File: src/rtl/pwm_ramp.sv
// PWM duty-cycle ramp generator: steps a compare value once every period_div timer periods.
// Triangle ramp by default; define PWM_RAMP_SAWTOOTH_EN for an up-only sawtooth ramp.
module pwm_ramp #(
  parameter int WIDTH = 16
) (
  input  logic             clk,
  input  logic             rst,
  input  logic             en,
  input  logic             top_match,
  input  logic [WIDTH-1:0] top_cnt,
  input  logic [WIDTH-1:0] step,
  input  logic [WIDTH-1:0] period_div,
  output logic [WIDTH-1:0] cmp_cnt,
  output logic             relatch,
  output logic             dir
);

  typedef enum logic [1:0] {
    IDLE  = 2'd0,
    WAIT  = 2'd1,
    LATCH = 2'd2
  } state_e;

  localparam logic [WIDTH-1:0] ONE = {{(WIDTH-1){1'b0}}, 1'b1};

  state_e           state_q, state_d;
  logic [WIDTH-1:0] div_q, div_d;
  logic [WIDTH-1:0] cmp_q, cmp_d;
  logic             dir_q, dir_d;

  logic [WIDTH-1:0] div_last;
  logic [WIDTH:0]   up_sum;
  logic [WIDTH-1:0] upd_cmp;
  logic             upd_dir;

  // A period_div of 0 behaves like 1, so the terminal divider value is 0 in both cases.
  assign div_last = (period_div == '0) ? '0 : (period_div - ONE);
  assign up_sum   = {1'b0, cmp_q} + {1'b0, step};

  // Value the compare register takes if an update happens this cycle.
  always_comb begin
    // NOTE: every comb output gets a default first so no path leaves it unassigned (no latches).
    upd_cmp = cmp_q;
    upd_dir = dir_q;
`ifdef PWM_RAMP_SAWTOOTH_EN
    upd_dir = 1'b0;
    if (cmp_q > top_cnt) begin
      upd_cmp = top_cnt;
    end else if (step != '0) begin
      if (cmp_q == top_cnt) begin
        upd_cmp = '0;
      end else if (up_sum >= {1'b0, top_cnt}) begin
        upd_cmp = top_cnt;
      end else begin
        upd_cmp = up_sum[WIDTH-1:0];
      end
    end
`else
    if (cmp_q > top_cnt) begin
      upd_cmp = top_cnt;
      upd_dir = 1'b1;
    end else if (step != '0) begin
      if (!dir_q) begin
        if (up_sum >= {1'b0, top_cnt}) begin
          upd_cmp = top_cnt;
          upd_dir = 1'b1;
        end else begin
          upd_cmp = up_sum[WIDTH-1:0];
        end
      end else begin
        if (step >= cmp_q) begin
          upd_cmp = '0;
          upd_dir = 1'b0;
        end else begin
          upd_cmp = cmp_q - step;
        end
      end
    end
`endif
  end

  always_comb begin
    state_d = state_q;
    div_d   = div_q;
    cmp_d   = cmp_q;
    dir_d   = dir_q;
    unique case (state_q)
      IDLE: begin
        if (en) begin
          state_d = WAIT;
          div_d   = '0;
        end
      end
      WAIT: begin
        if (!en) begin
          state_d = IDLE;
          div_d   = '0;
        end else if (div_q > div_last) begin
          // Interval already completed (match counted during LATCH or period_div lowered).
          state_d = LATCH;
          cmp_d   = upd_cmp;
          dir_d   = upd_dir;
          div_d   = top_match ? ONE : '0;
        end else if (top_match) begin
          if (div_q == div_last) begin
            state_d = LATCH;
            cmp_d   = upd_cmp;
            dir_d   = upd_dir;
            div_d   = '0;
          end else begin
            div_d = div_q + ONE;
          end
        end
      end
      LATCH: begin
        if (!en) begin
          state_d = IDLE;
          div_d   = '0;
        end else begin
          state_d = WAIT;
          div_d   = top_match ? ONE : '0;
        end
      end
      default: begin
        state_d = IDLE;
        div_d   = '0;
      end
    endcase
  end

  always_ff @(posedge clk) begin
    // NOTE: sequential state uses non-blocking assignments so all registers update together.
    if (rst) begin
      state_q <= IDLE;
      div_q   <= '0;
      cmp_q   <= '0;
      dir_q   <= 1'b0;
    end else begin
      state_q <= state_d;
      div_q   <= div_d;
      cmp_q   <= cmp_d;
      dir_q   <= dir_d;
    end
  end

  assign cmp_cnt = cmp_q;
  assign dir     = dir_q;
  assign relatch = (state_q == LATCH);

endmodule

File: config.mk
export PLATFORM = ihp-sg13g2
export DESIGN_NAME = pwm_ramp
export DESIGN_NICKNAME = d
export VERILOG_FILES = /design/src/rtl/pwm_ramp.sv
export SDC_FILE = /design/constraint.sdc
export NUM_CORES = 1
export LEC_CHECK = 0
export BUFFER_PORTS_ARGS = -buffer_cell sg13g2_buf_2
export CAP_MARGIN = 15
export CORE_MARGIN = 20
export CORE_UTILIZATION = 60
export CTS_CLUSTER_DIAMETER = 150
export DETAILED_ROUTE_END_ITERATION = 6
export PLACE_DENSITY = 0.89
export SETUP_SLACK_MARGIN = 0.4
export SLEW_MARGIN = 20
export SYNTH_ARGS = -nofsm -noshare
export SYNTH_HDL_FRONTEND = slang
export SYNTH_SLANG_ARGS = --single-unit
File: constraint.sdc
create_clock -name clk -period 3.8 [get_ports clk]
set_input_delay 0 -clock clk [delete_from_list [all_inputs] [get_ports clk]]
set_output_delay 0 -clock clk [all_outputs]
set_load 0.02 [all_outputs]
==> results.ini, run 1 <==
[run_status]
status = finished clean

[sta]
timing.hold.ws_ps = 17.38
slew_violations = 0
setup_viol = 0
hold_viol_final = 0
finalCritPeriodShare_pct = 80.42
grt_setup_unrepaired = no
tightest_slew_ps = 432.5
layout_setup_ws_ps = 744.0
max_slew_margin_pct = 82.75
fin_crit_ps = 3056
max_freq_mhz = 327.2
fin_tns_setup_ps = 0
skew_ps = 5.685
drv_fanout = 0

[worst_setup_path]
reg2reg_setup_slack_ps = 740
r2r-start = cmp_cnt[1]$_SDFFE_PP0P_
path_class = reg -> reg
worst-r2r-cell-count = 15
start_kind = flip-flop
cpPeakStageDelay_ps = 340
worst_path_max_delay_cell = a221oi_1
path_max_fanout = 8
path_common_cell = a221oi_1
end_kind = flip-flop
reg2reg_to = cmp_cnt[0]$_SDFFE_PP0P_
crit_required_ps = 3850
worstPathArrival_ps = 3100
cp_cell_sequence = a22oi_1, nor4_1, nor4_1, a21o_2, a221oi_1, a221oi_1, a221oi_1, nor2b_2, o21ai_1, nor2_2, buf_1, nor3_2, buf_1, a22oi_1, nand4_1

[grt]
grt.total_usage_pct = 11.63
overflow = 0
grt_max_degree = 9
grt_util_metal3_pct = 17.15
antenna_found_initial = 0
busiest_layer = Metal2
use_metal2_pct = 29.75
grt_pass1_wl_mm = 44.54
grt_pass1_vias = 7169
grt.metal4_usage_pct = 1.161

[route]
firstDrtPassIters = 5
drc = 0
wl_metal4_mm = 3.025
vias_per_cell = 6.980
ant_nets = 0
dr_wl_metal3_mm = 11.72
drt_iter0_drc = 729
wire_per_inst_um = 25.22
vias = 7838
finalWirelength_mm = 28.32
routedLengthmetal2_mm = 13.43

[place]
post-dp-hpwl_mm = 22.99
gp_congestion = 0.5044
port_buffers = 69
place_inst = 1106
place_ws_ps = 562.3

[final_layout]
stdcell_count = 1123
final_util_pct = 64.47
diodes = 0
area_growth_pct = 4.259
drive_above_1_share_pct = 8.549
final_nets = 1172
final_common_cell = nor2_1
mostFrequentLayoutCells = nor2_1 (95), o21ai_1 (82), nand2_1 (71), buf_2 (71), inv_1 (70)

[synth]
ys_top_cells_by_area = dfrbpq_1 (15%), o21ai_1 (6.4%), nor2_1 (5.9%), xnor2_1 (5.6%), a21oi_1 (5.3%)
syn_area_per_cell_um2 = 11.17
syn_area_mm2 = 0.01171
yosys.area.top_type_share_pct = 14.64
yosysSeqAreaShare_pct = 14.64
synth-seq-cells = 35
synth_flop_cell = dfrbpq_1
synth_cells = 1049
netlist-cell-type-count = 39
yosys.area.top_type = dfrbpq_1
yosys_warnings = 1

[hold_path]
hold_depth = 3
hp-start = en
hold_path_class = in -> reg
hold_path_end = state_q[0]$_SDFFE_PP0P_

[die]
dieArea_mm2 = 0.03230
taps = 0
rows = 36
die_y_um = 179.7
start_util_pct = 61.84
die_x_um = 179.7
core_mm2 = 0.01894
pin_count = 70

[clock_tree]
cts.sink_count = 35
clock_latency_ps = 170
cts-htree-levels = 3
ctsRootBufferMaster = buf_8
clk_pin_slew_ps = 30
cts.repair.resized = 0
cts_buffers = 9
cts_tree = built
clock_path_buffers = 2

[power]
vdd_drop_max_v = 0.001634
powerDensity_mw_per_mm2 = 85.10
power.leakage_uw = 0.4666

[job]
max-cap-violations = 0

==> critical path, delay by kind of cell (launching register included) <==
kind | cells | cell delay, ps
AND/OR/NAND/NOR | 6 | 770
AO/OA/AOI/OAI | 7 | 1550
buffers and inverters | 2 | 370
flip-flops | 1 | 230
==> registers in the layout (all words and copies together) (netlist names) <==
| signal | count |
|---|---|
| cmp_cnt | 16 |
| dir | 1 |
| state_q | 2 |
| div_q | 16 |
==> power breakdown <==
group | internal (µW) | switching [µW] | total [µW]
logic | 86.0 | 151 | 237
clock network | 178 | 123 | 301
registers | 500 | 1.15 | 501
total | 764 | 275 | 1040
==> cells in the mapped netlist (all sizes together), types with 33 or more instances <==
master  count
nand3      57
a221oi     35
buf       113
and2       33
nand2      72
nand4      42
dfrbpq     35
a21oi      71
nor2      101
or2        35
inv        65
nand2b     37
o21ai      82
a22oi      42
xnor2      45
==> metrics by stage <==
step                total power [µW]  area, µm²
floorplan                      691.5      11960
global placement               726.7      11940
detailed placement             732.4      11940
CTS                             1030      12200
global route                    1074      12210
finish                          1039      12210
==> metal layers <==
metal | share of wire, % | vias up
Metal1 | - | 3798
Metal2 | 47 | 3515
Metal3 | 41 | 500
Metal4 | 11 | 25
Metal5 | 0.52 | -
==> worst max path at each step <==
stage,end,cells after the start,startpoint,slack (ps)
floorplan,cmp_cnt[7]$_SDFFE_PP0P_,19,cmp_cnt[1]$_SDFFE_PP0P_,1280
global placement,cmp_cnt[8]$_SDFFE_PP0P_,16,cmp_cnt[1]$_SDFFE_PP0P_,760
detailed placement,cmp_cnt[8]$_SDFFE_PP0P_,16,cmp_cnt[1]$_SDFFE_PP0P_,560
CTS,cmp_cnt[8]$_SDFFE_PP0P_,16,cmp_cnt[1]$_SDFFE_PP0P_,540
global route,cmp_cnt[10]$_SDFFE_PP0P_,18,period_div[0],490
finish,cmp_cnt[0]$_SDFFE_PP0P_,15,cmp_cnt[1]$_SDFFE_PP0P_,740
==> cell type report <==
cell class / count / area [µm²]
Multi-Input combinational cell: 835 / 8504
Fill cell: 1079 / 6730
Sequential cell: 35 / 1715
Timing Repair Buffer: 139 / 1147
Inverter: 65 / 353.8
Tie cell: 35 / 254.0
Clock buffer: 9 / 212.3
Clock inverter: 5 / 27.22
==> cell families (layout without fill, tap and decap cells) <==
| kind of cell | after synthesis | in the layout | synth area share [%] |
|---|---|---|---|
| AOI/OAI and AO/OA | 240 | 240 | 21.27 |
| xor gates and xnor gates | 73 | 73 | 9.047 |
| and+or+nand+nor | 506 | 506 | 39.78 |
| other | 1 | 35 | 0.06197 |
| buffers and inverters | 178 | 218 | 12.70 |
| muxes | 16 | 16 | 2.494 |
| DFF | 35 | 35 | 14.64 |
==> what timing repair did <==
item / CTS / global route
endpoints found under the setup margin: 0 / 6
hold buffers: 1 / 0
endpoints found under the hold margin: 1 / 0
setup buffers: 0 / 2
Note: power is estimated with default switching activity, not from simulation.
==> inputs of run 2 (changes only) <==
--- a/config.mk
+++ b/config.mk
@@ -5,13 +5,14 @@
 export SDC_FILE = /design/constraint.sdc
 export NUM_CORES = 1
 export LEC_CHECK = 0
+export ABC_AREA = 1
 export BUFFER_PORTS_ARGS = -buffer_cell sg13g2_buf_2
 export CAP_MARGIN = 15
 export CORE_MARGIN = 20
-export CORE_UTILIZATION = 60
+export CORE_UTILIZATION = 55
 export CTS_CLUSTER_DIAMETER = 150
 export DETAILED_ROUTE_END_ITERATION = 6
-export PLACE_DENSITY = 0.89
+export PLACE_DENSITY = 0.88
 export SETUP_SLACK_MARGIN = 0.4
 export SLEW_MARGIN = 20
 export SYNTH_ARGS = -nofsm -noshare
==> constraint.sdc (replaced) <==
create_clock -name clk -period 2.6 [get_ports clk]
set_input_delay 0 -clock clk [delete_from_list [all_inputs] [get_ports clk]]
set_output_delay 0 -clock clk [all_outputs]
set_load 0.02 [all_outputs]
==> results.ini, run 2 <==
[run_status]
status = finished, violations left  ; was finished clean
violations = negative setup slack

[synth]
synth_flop_cell = dfrbpq_1  ; unchanged
synth_common_cells = nand2_1 (197), inv_1 (98), nor2_1 (93)  ; was nor2_1 (95), o21ai_1 (82), nand2_1 (71)
syn_area_per_cell_um2 = 10.35  ; was 11.17 µm²
synth_comb_area_leader = simple AND/OR/NAND/NOR gates  ; unchanged
syn_area_mm2 = 0.008504  ; was 0.01171 mm²
synth-seq-cells = 35  ; unchanged
synth_xor_area_share_pct = 6.998  ; was 9.047%
yosys_warnings = 1  ; unchanged
synth.most_common_cell = nand2_1  ; was nor2_1
synth_compound_area_share_pct = 14.85  ; was 21.27%
synthSimpleGateAreaFrac_pct = 47.54  ; was 39.78%
synth_cells = 822  ; was 1,049
netlist-cell-type-count = 33  ; was 39
synth.area.mux_share_pct = 0  ; was 2.494%
yosys.area.top_type_share_pct = 20.16  ; was 14.64%
ys_top_cells_by_area = dfrbpq_1 (20%), nand2_1 (17%), nand3_1 (8.7%), nor2_1 (7.9%), a21oi_1 (7.6%)  ; was dfrbpq_1 (15%), o21ai_1 (6.4%), nor2_1 (5.9%), xnor2_1 (5.6%), a21oi_1 (5.3%)
yosys.area.top_type = dfrbpq_1  ; unchanged
yosysSeqAreaShare_pct = 20.16  ; was 14.64%

[final_layout]
final_nets = 1133  ; was 1,172
seq_area_mm2 = 0.001722  ; was 0.001715 mm²
final_util_pct = 74.88  ; was 64.47%
drive_above_1_share_pct = 20.35  ; was 8.549%
area_growth_pct = 31.90  ; was 4.259%
stdcell_count = 1086  ; was 1,123
multi_input_area_mm2 = 0.006154  ; was 0.008504 mm²
final_common_cell = nand2_1  ; was nor2_1
fillers = 654  ; was 1,079
mostFrequentLayoutCells = nand2_1 (170), buf_1 (143), inv_1 (100)  ; was nor2_1 (95), o21ai_1 (82), nand2_1 (71), buf_2 (71), inv_1 (70)
diodes = 0  ; unchanged

[clock_tree]
cts_tree = built  ; unchanged
cts-htree-levels = 3  ; unchanged
clk_pin_slew_ps = 50  ; was 30 ps
cts_buffers = 9  ; unchanged
clock_path_buffers = 2  ; unchanged
cts.sink_count = 35  ; unchanged
ctsRootBufferMaster = buf_4  ; was buf_8
clock_latency_ps = 240  ; was 170 ps

[sta]
layout_setup_ws_ps = -267.5  ; was 744.0 ps
max_slew_margin_pct = 87.90  ; was 82.75%
skew_ps = 12.18  ; was 5.685 ps
finalCritPeriodShare_pct = 110.3
fin_crit_ps = 2868
grt_setup_unrepaired = yes  ; was no
slew_violations = 0  ; unchanged
max_freq_mhz = 348.7
tightest_slew_ps = 303.3  ; was 432.5 ps
drv_fanout = 0  ; unchanged
hold_viol_final = 0  ; unchanged
setup_viol = 35  ; was 0

[die]
rows = 32  ; was 36
start_util_pct = 56.77  ; was 61.84%
core_mm2 = 0.01498  ; was 0.01894 mm²
die_y_um = 164.3  ; was 179.7 µm
pin_count = 70  ; unchanged
taps = 0  ; unchanged
dieArea_mm2 = 0.02701  ; was 0.03230 mm²
die_x_um = 164.3  ; was 179.7 µm

[worst_setup_path]
path_max_fanout = 7  ; was 8
worstPathArrival_ps = 2970  ; was 3100 ps
start_kind = input pin  ; was flip-flop
end_kind = flip-flop  ; unchanged
crit_required_ps = 2700  ; was 3850 ps
worst_path_max_delay_cell = and3_1  ; was a221oi_1
reg2reg_setup_slack_ps = -80  ; was 740 ps
path_class = in -> reg  ; was reg -> reg
cpPeakStageDelay_ps = 170  ; was 340 ps

[route]
vias = 7043  ; was 7,838
drt_iter0_drc = 734  ; was 729
wire_per_inst_um = 25.77  ; was 25.22 µm
ant_nets = 0  ; unchanged
drc = 0  ; unchanged
vias_per_cell = 6.485  ; was 6.980
finalWirelength_mm = 27.98  ; was 28.32 mm
wl_metal4_mm = 5.708  ; was 3.025 mm
firstDrtPassIters = 5  ; unchanged
routedLengthmetal2_mm = 11.74  ; was 13.43 mm
dr_wl_metal3_mm = 10.17  ; was 11.72 mm

[place]
place_inst = 942  ; was 1,106
port_buffers = 69  ; unchanged
post-dp-hpwl_mm = 15.13  ; was 22.99 mm
gp_congestion = 0.5060  ; was 0.5044

[grt]
grt_max_degree = 9  ; unchanged
grt_pass1_wl_mm = 38.19  ; was 44.54 mm
overflow = 0  ; unchanged
antenna_found_initial = 0  ; unchanged
grt.total_usage_pct = 12.26  ; was 11.63%
grt_pass1_vias = 6080  ; was 7,169

[power]
vdd_drop_max_v = 0.003458  ; was 0.001634 V
power.leakage_uw = 0.3191  ; was 0.4666 µW
powerDensity_mw_per_mm2 = 122.5  ; was 85.10 mW/mm²

[job]
max-cap-violations = 0  ; unchanged

[hold_path]
hold_path_class = in -> reg  ; unchanged

-- run 2: worst paths after layout --
kind / from / endpoint / cells after the start
hold / removal: rst / cmp_cnt[0]$_SDFFE_PP0P_ / 4
setup reg to reg: cmp_cnt[5]$_SDFFE_PP0P_ / cmp_cnt[7]$_SDFFE_PP0P_ / 26
setup / recovery: period_div[1] / cmp_cnt[1]$_SDFFE_PP0P_ / 30
hold reg to reg: div_q[2]$_SDFFE_PP0P_ / div_q[2]$_SDFFE_PP0P_ / 2
-- run 2: cells by family after synthesis --
family,count (synthesis)
compound gates,130
xor+xnor,41
buf+inv,128
flops,35
other cells,1
simple gates,487
-- run 2: worst max-delay path, delay by kind of cell --
kind / cells / cell delay (ps)
AOI/OAI and AO/OA: 4 / 350
buffers and inverters: 6 / 580
and+or+nand+nor: 20 / 2040
-- run 2: cell type report --
class,count,area share [%]
inverters,99,4.869
repair buffers,243,21.11
multi-input cells,658,54.87
clock inverters,5,0.2426
tie cells,35,2.265
clock buffers,11,1.294
flip-flops and latches,35,15.35
-- run 2: where the power goes --
part | total, µW | internal, µW | switching, µW
clock network | 318 | 142 | 176
registers | 733 | 729 | 3.64
logic | 323 | 121 | 202
-- run 2: metrics by stage --
stage	hold slack, ps	cell area (µm²)	power, µW	TNS [ps]	setup WS [ps]
global route	36.15	11220	1421	-12010	-406.8
CTS	8.390	10840	1317	0	201.0
detailed placement	148.3	9482	991.8	-6494	-267.2
finish	46.66	11220	1374	-7431	-267.5
global placement	149.1	9482	987.3	-559.0	-43.84
floorplan	195.2	8880	922.9	0	260.7
-- run 2: layer usage --
metal / vias up / global-route usage, % / share of wire (%)
Metal4: 58 / 3.629 / 20
Metal1: 3179 / - / -
Metal5: - / 0.1594 / 1.3
Metal3: 761 / 16.27 / 36
Metal2: 3045 / 31.21 / 42
-- run 2: what timing repair did --
action,CTS,global route
resized for setup,65,32
pin swaps,29,27
hold buffers,1,0
setup buffers,115,12
hold endpoints to repair,2,0
endpoints found under the setup margin,35,35
==> inputs of run 3 (changes only) <==
--- a/config.mk
+++ b/config.mk
@@ -9,10 +9,11 @@
 export BUFFER_PORTS_ARGS = -buffer_cell sg13g2_buf_2
 export CAP_MARGIN = 15
 export CORE_MARGIN = 20
-export CORE_UTILIZATION = 55
+export CORE_UTILIZATION = 40
 export CTS_CLUSTER_DIAMETER = 150
 export DETAILED_ROUTE_END_ITERATION = 6
-export PLACE_DENSITY = 0.88
+export GPL_ROUTABILITY_DRIVEN = 0
+export PLACE_DENSITY = 0.69
 export SETUP_SLACK_MARGIN = 0.4
 export SLEW_MARGIN = 20
 export SYNTH_ARGS = -nofsm -noshare
==> results.ini, run 3 (synthesized netlist as in run 2, its figures left out) <==
[clock_tree]
cts_buffers = 9  ; unchanged
clk_pin_slew_ps = 30  ; was 50 ps
cts_tree = built  ; unchanged
clock_path_buffers = 2  ; unchanged
cts.sink_count = 35  ; unchanged
ctsRootBufferMaster = buf_8  ; was buf_4
cts-htree-levels = 3  ; unchanged
clock_latency_ps = 170  ; was 240 ps

[route]
ant_nets = 0  ; unchanged
firstDrtPassIters = 4  ; was 5
drt_iter0_drc = 378  ; was 734
wire_per_inst_um = 20.54  ; was 25.77 µm
vias = 6106  ; was 7,043
finalWirelength_mm = 22.37  ; was 27.98 mm
vias_per_cell = 5.607  ; was 6.485
drc = 0  ; unchanged

[place]
place_inst = 945  ; was 942
post-dp-hpwl_mm = 15.70  ; was 15.13 mm
port_buffers = 69  ; unchanged
place_area_mm2 = 0.009509  ; was 0.009482 mm²

[grt]
grt_util_metal3_pct = 14.04  ; was 16.27%
overflow = 0  ; unchanged
busiest_layer = Metal2  ; unchanged
use_metal2_pct = 20.90  ; was 31.21%
grt_pass1_vias = 6085  ; was 6,080
antenna_found_initial = 0  ; unchanged
grt_pass1_wl_mm = 35.34  ; was 38.19 mm
grt_max_degree = 9  ; unchanged
grt.total_usage_pct = 8.650  ; was 12.26%
grt.metal4_usage_pct = 0.4597  ; was 3.629%

[sta]
fin_tns_setup_ps = -425.0  ; was -7431 ps
drv_fanout = 0  ; unchanged
finalCritPeriodShare_pct = 102.8  ; was 110.3%
max_freq_mhz = 374.0  ; was 348.7 MHz
max_slew_margin_pct = 88.08  ; was 87.90%
slew_violations = 0  ; unchanged
fin_crit_ps = 2674  ; was 2868 ps
skew_ps = 6.594  ; was 12.18 ps
layout_setup_ws_ps = -73.66  ; was -267.5 ps
setup_viol = 20  ; was 35
hold_viol_final = 0  ; unchanged
grt_setup_unrepaired = yes  ; unchanged
tightest_slew_ps = 298.8  ; was 303.3 ps

[die]
start_util_pct = 41.81  ; was 56.77%
taps = 0  ; unchanged
die_y_um = 185.8  ; was 164.3 µm
rows = 37  ; was 32
die_x_um = 185.8  ; was 164.3 µm
core_mm2 = 0.02034  ; was 0.01498 mm²
pin_count = 70  ; unchanged
dieArea_mm2 = 0.03453  ; was 0.02701 mm²

[worst_setup_path]
start_kind = input pin  ; unchanged
path_common_cell = buf_1
path_class = in -> reg  ; unchanged
cpPeakStageDelay_ps = 140  ; was 170 ps
worstPathArrival_ps = 2720  ; was 2970 ps
end_kind = flip-flop  ; unchanged
worst-r2r-cell-count = 32  ; was 26
path_max_fanout = 4  ; was 7
worst_path_max_delay_cell = o21ai_1  ; was and3_1
reg2reg_setup_slack_ps = 160  ; was -80 ps
crit_required_ps = 2640  ; was 2700 ps

[final_layout]
diodes = 0  ; unchanged
drive_above_1_share_pct = 20.75  ; was 20.35%
final_common_cell = nand2_1  ; unchanged
fillers = 1273  ; was 654
final_util_pct = 55.29  ; was 74.88%
mostFrequentLayoutCells = nand2_1 (168), buf_1 (137), inv_1 (102)  ; was nand2_1 (170), buf_1 (143), inv_1 (100)
stdcell_count = 1089  ; was 1,086
final_cell_area_mm2 = 0.01125  ; was 0.01122 mm²
area_growth_pct = 32.26  ; was 31.90%
final_nets = 1136  ; was 1,133

[power]
power.leakage_uw = 0.6090  ; was 0.3191 µW
vdd_drop_max_v = 0.007370  ; was 0.003458 V
power_uw = 1498  ; was 1374 µW
powerDensity_mw_per_mm2 = 133.1  ; was 122.5 mW/mm²

[hold_path]
hold_depth = 4  ; unchanged
hold_path_class = in -> reg  ; unchanged

[run_status]
status = finished, violations left  ; unchanged
violations = negative setup slack  ; unchanged

[job]
max-cap-violations = 0  ; unchanged

[run 3: changes by cell type in the layout (fill, tap and decap cells not counted), moves of 5 or more]
cell,before,now
buf_4,14,2
buf_2,77,89
buf_8,14,26
buf_1,143,137
nor2_1,78,83
nor2_2,21,16
[run 3: routing by layer]
| metal | routed length [µm] | share of wire (%) |
|---|---|---|
| Metal3 | 9681 | 43 |
| Metal2 | 11420 | 51 |
| Metal5 | 0 | 0 |
| Metal4 | 1273 | 5.7 |
[run 3: final timing paths]
path | from | end
hold reg to reg | div_q[2]$_SDFFE_PP0P_ | div_q[2]$_SDFFE_PP0P_
hold / removal | rst | cmp_cnt[4]$_SDFFE_PP0P_
setup / recovery | period_div[1] | div_q[0]$_SDFFE_PP0P_
setup reg to reg | cmp_cnt[1]$_SDFFE_PP0P_ | cmp_cnt[11]$_SDFFE_PP0P_
[run 3: power by group]
| part | total [µW] | switching (µW) | internal [µW] |
|---|---|---|---|
| Clock | 453 | 184 | 269 |
| Sequential | 736 | 2.70 | 733 |
| Combinational | 308 | 180 | 128 |
[run 3: layout make-up]
type / count / area, µm² / area share, %
Timing Repair Buffer: 246 / 2324 / 20.66
Sequential cell: 35 / 1720 / 15.29
Clock inverter: 5 / 27.22 / 0.2420
Multi-Input combinational cell: 658 / 6149 / 54.67
Inverter: 99 / 546.1 / 4.856
Clock buffer: 11 / 226.8 / 2.016
Tie cell: 35 / 254.0 / 2.258
[run 3: critical path, delay by kind of cell]
kind            cells  cell delay (ps)
simple gates       10              820
buf+inv            21             1440
compound gates      3              380
xor+xnor            1               70
[run 3: repair_timing]
action / CTS / global route
setup buffers: 120 / 7
endpoints found under the hold margin: 2 / 0
pin swaps: 23 / 34
hold buffers: 1 / 0
setup endpoints to repair: 35 / 35
resized for setup: 53 / 46
[run 3: stage by stage]
step | worst slack (ps) | hold slack (ps)
6_report | -73.66 | 152.0
5_1_grt | -240.2 | 153.7
4_1_cts | 239.4 | 115.3
3_5_place_dp | -141.4 | 169.2
3_3_place_gp | -40.50 | 166.8
2_1_floorplan | 260.7 | 195.2
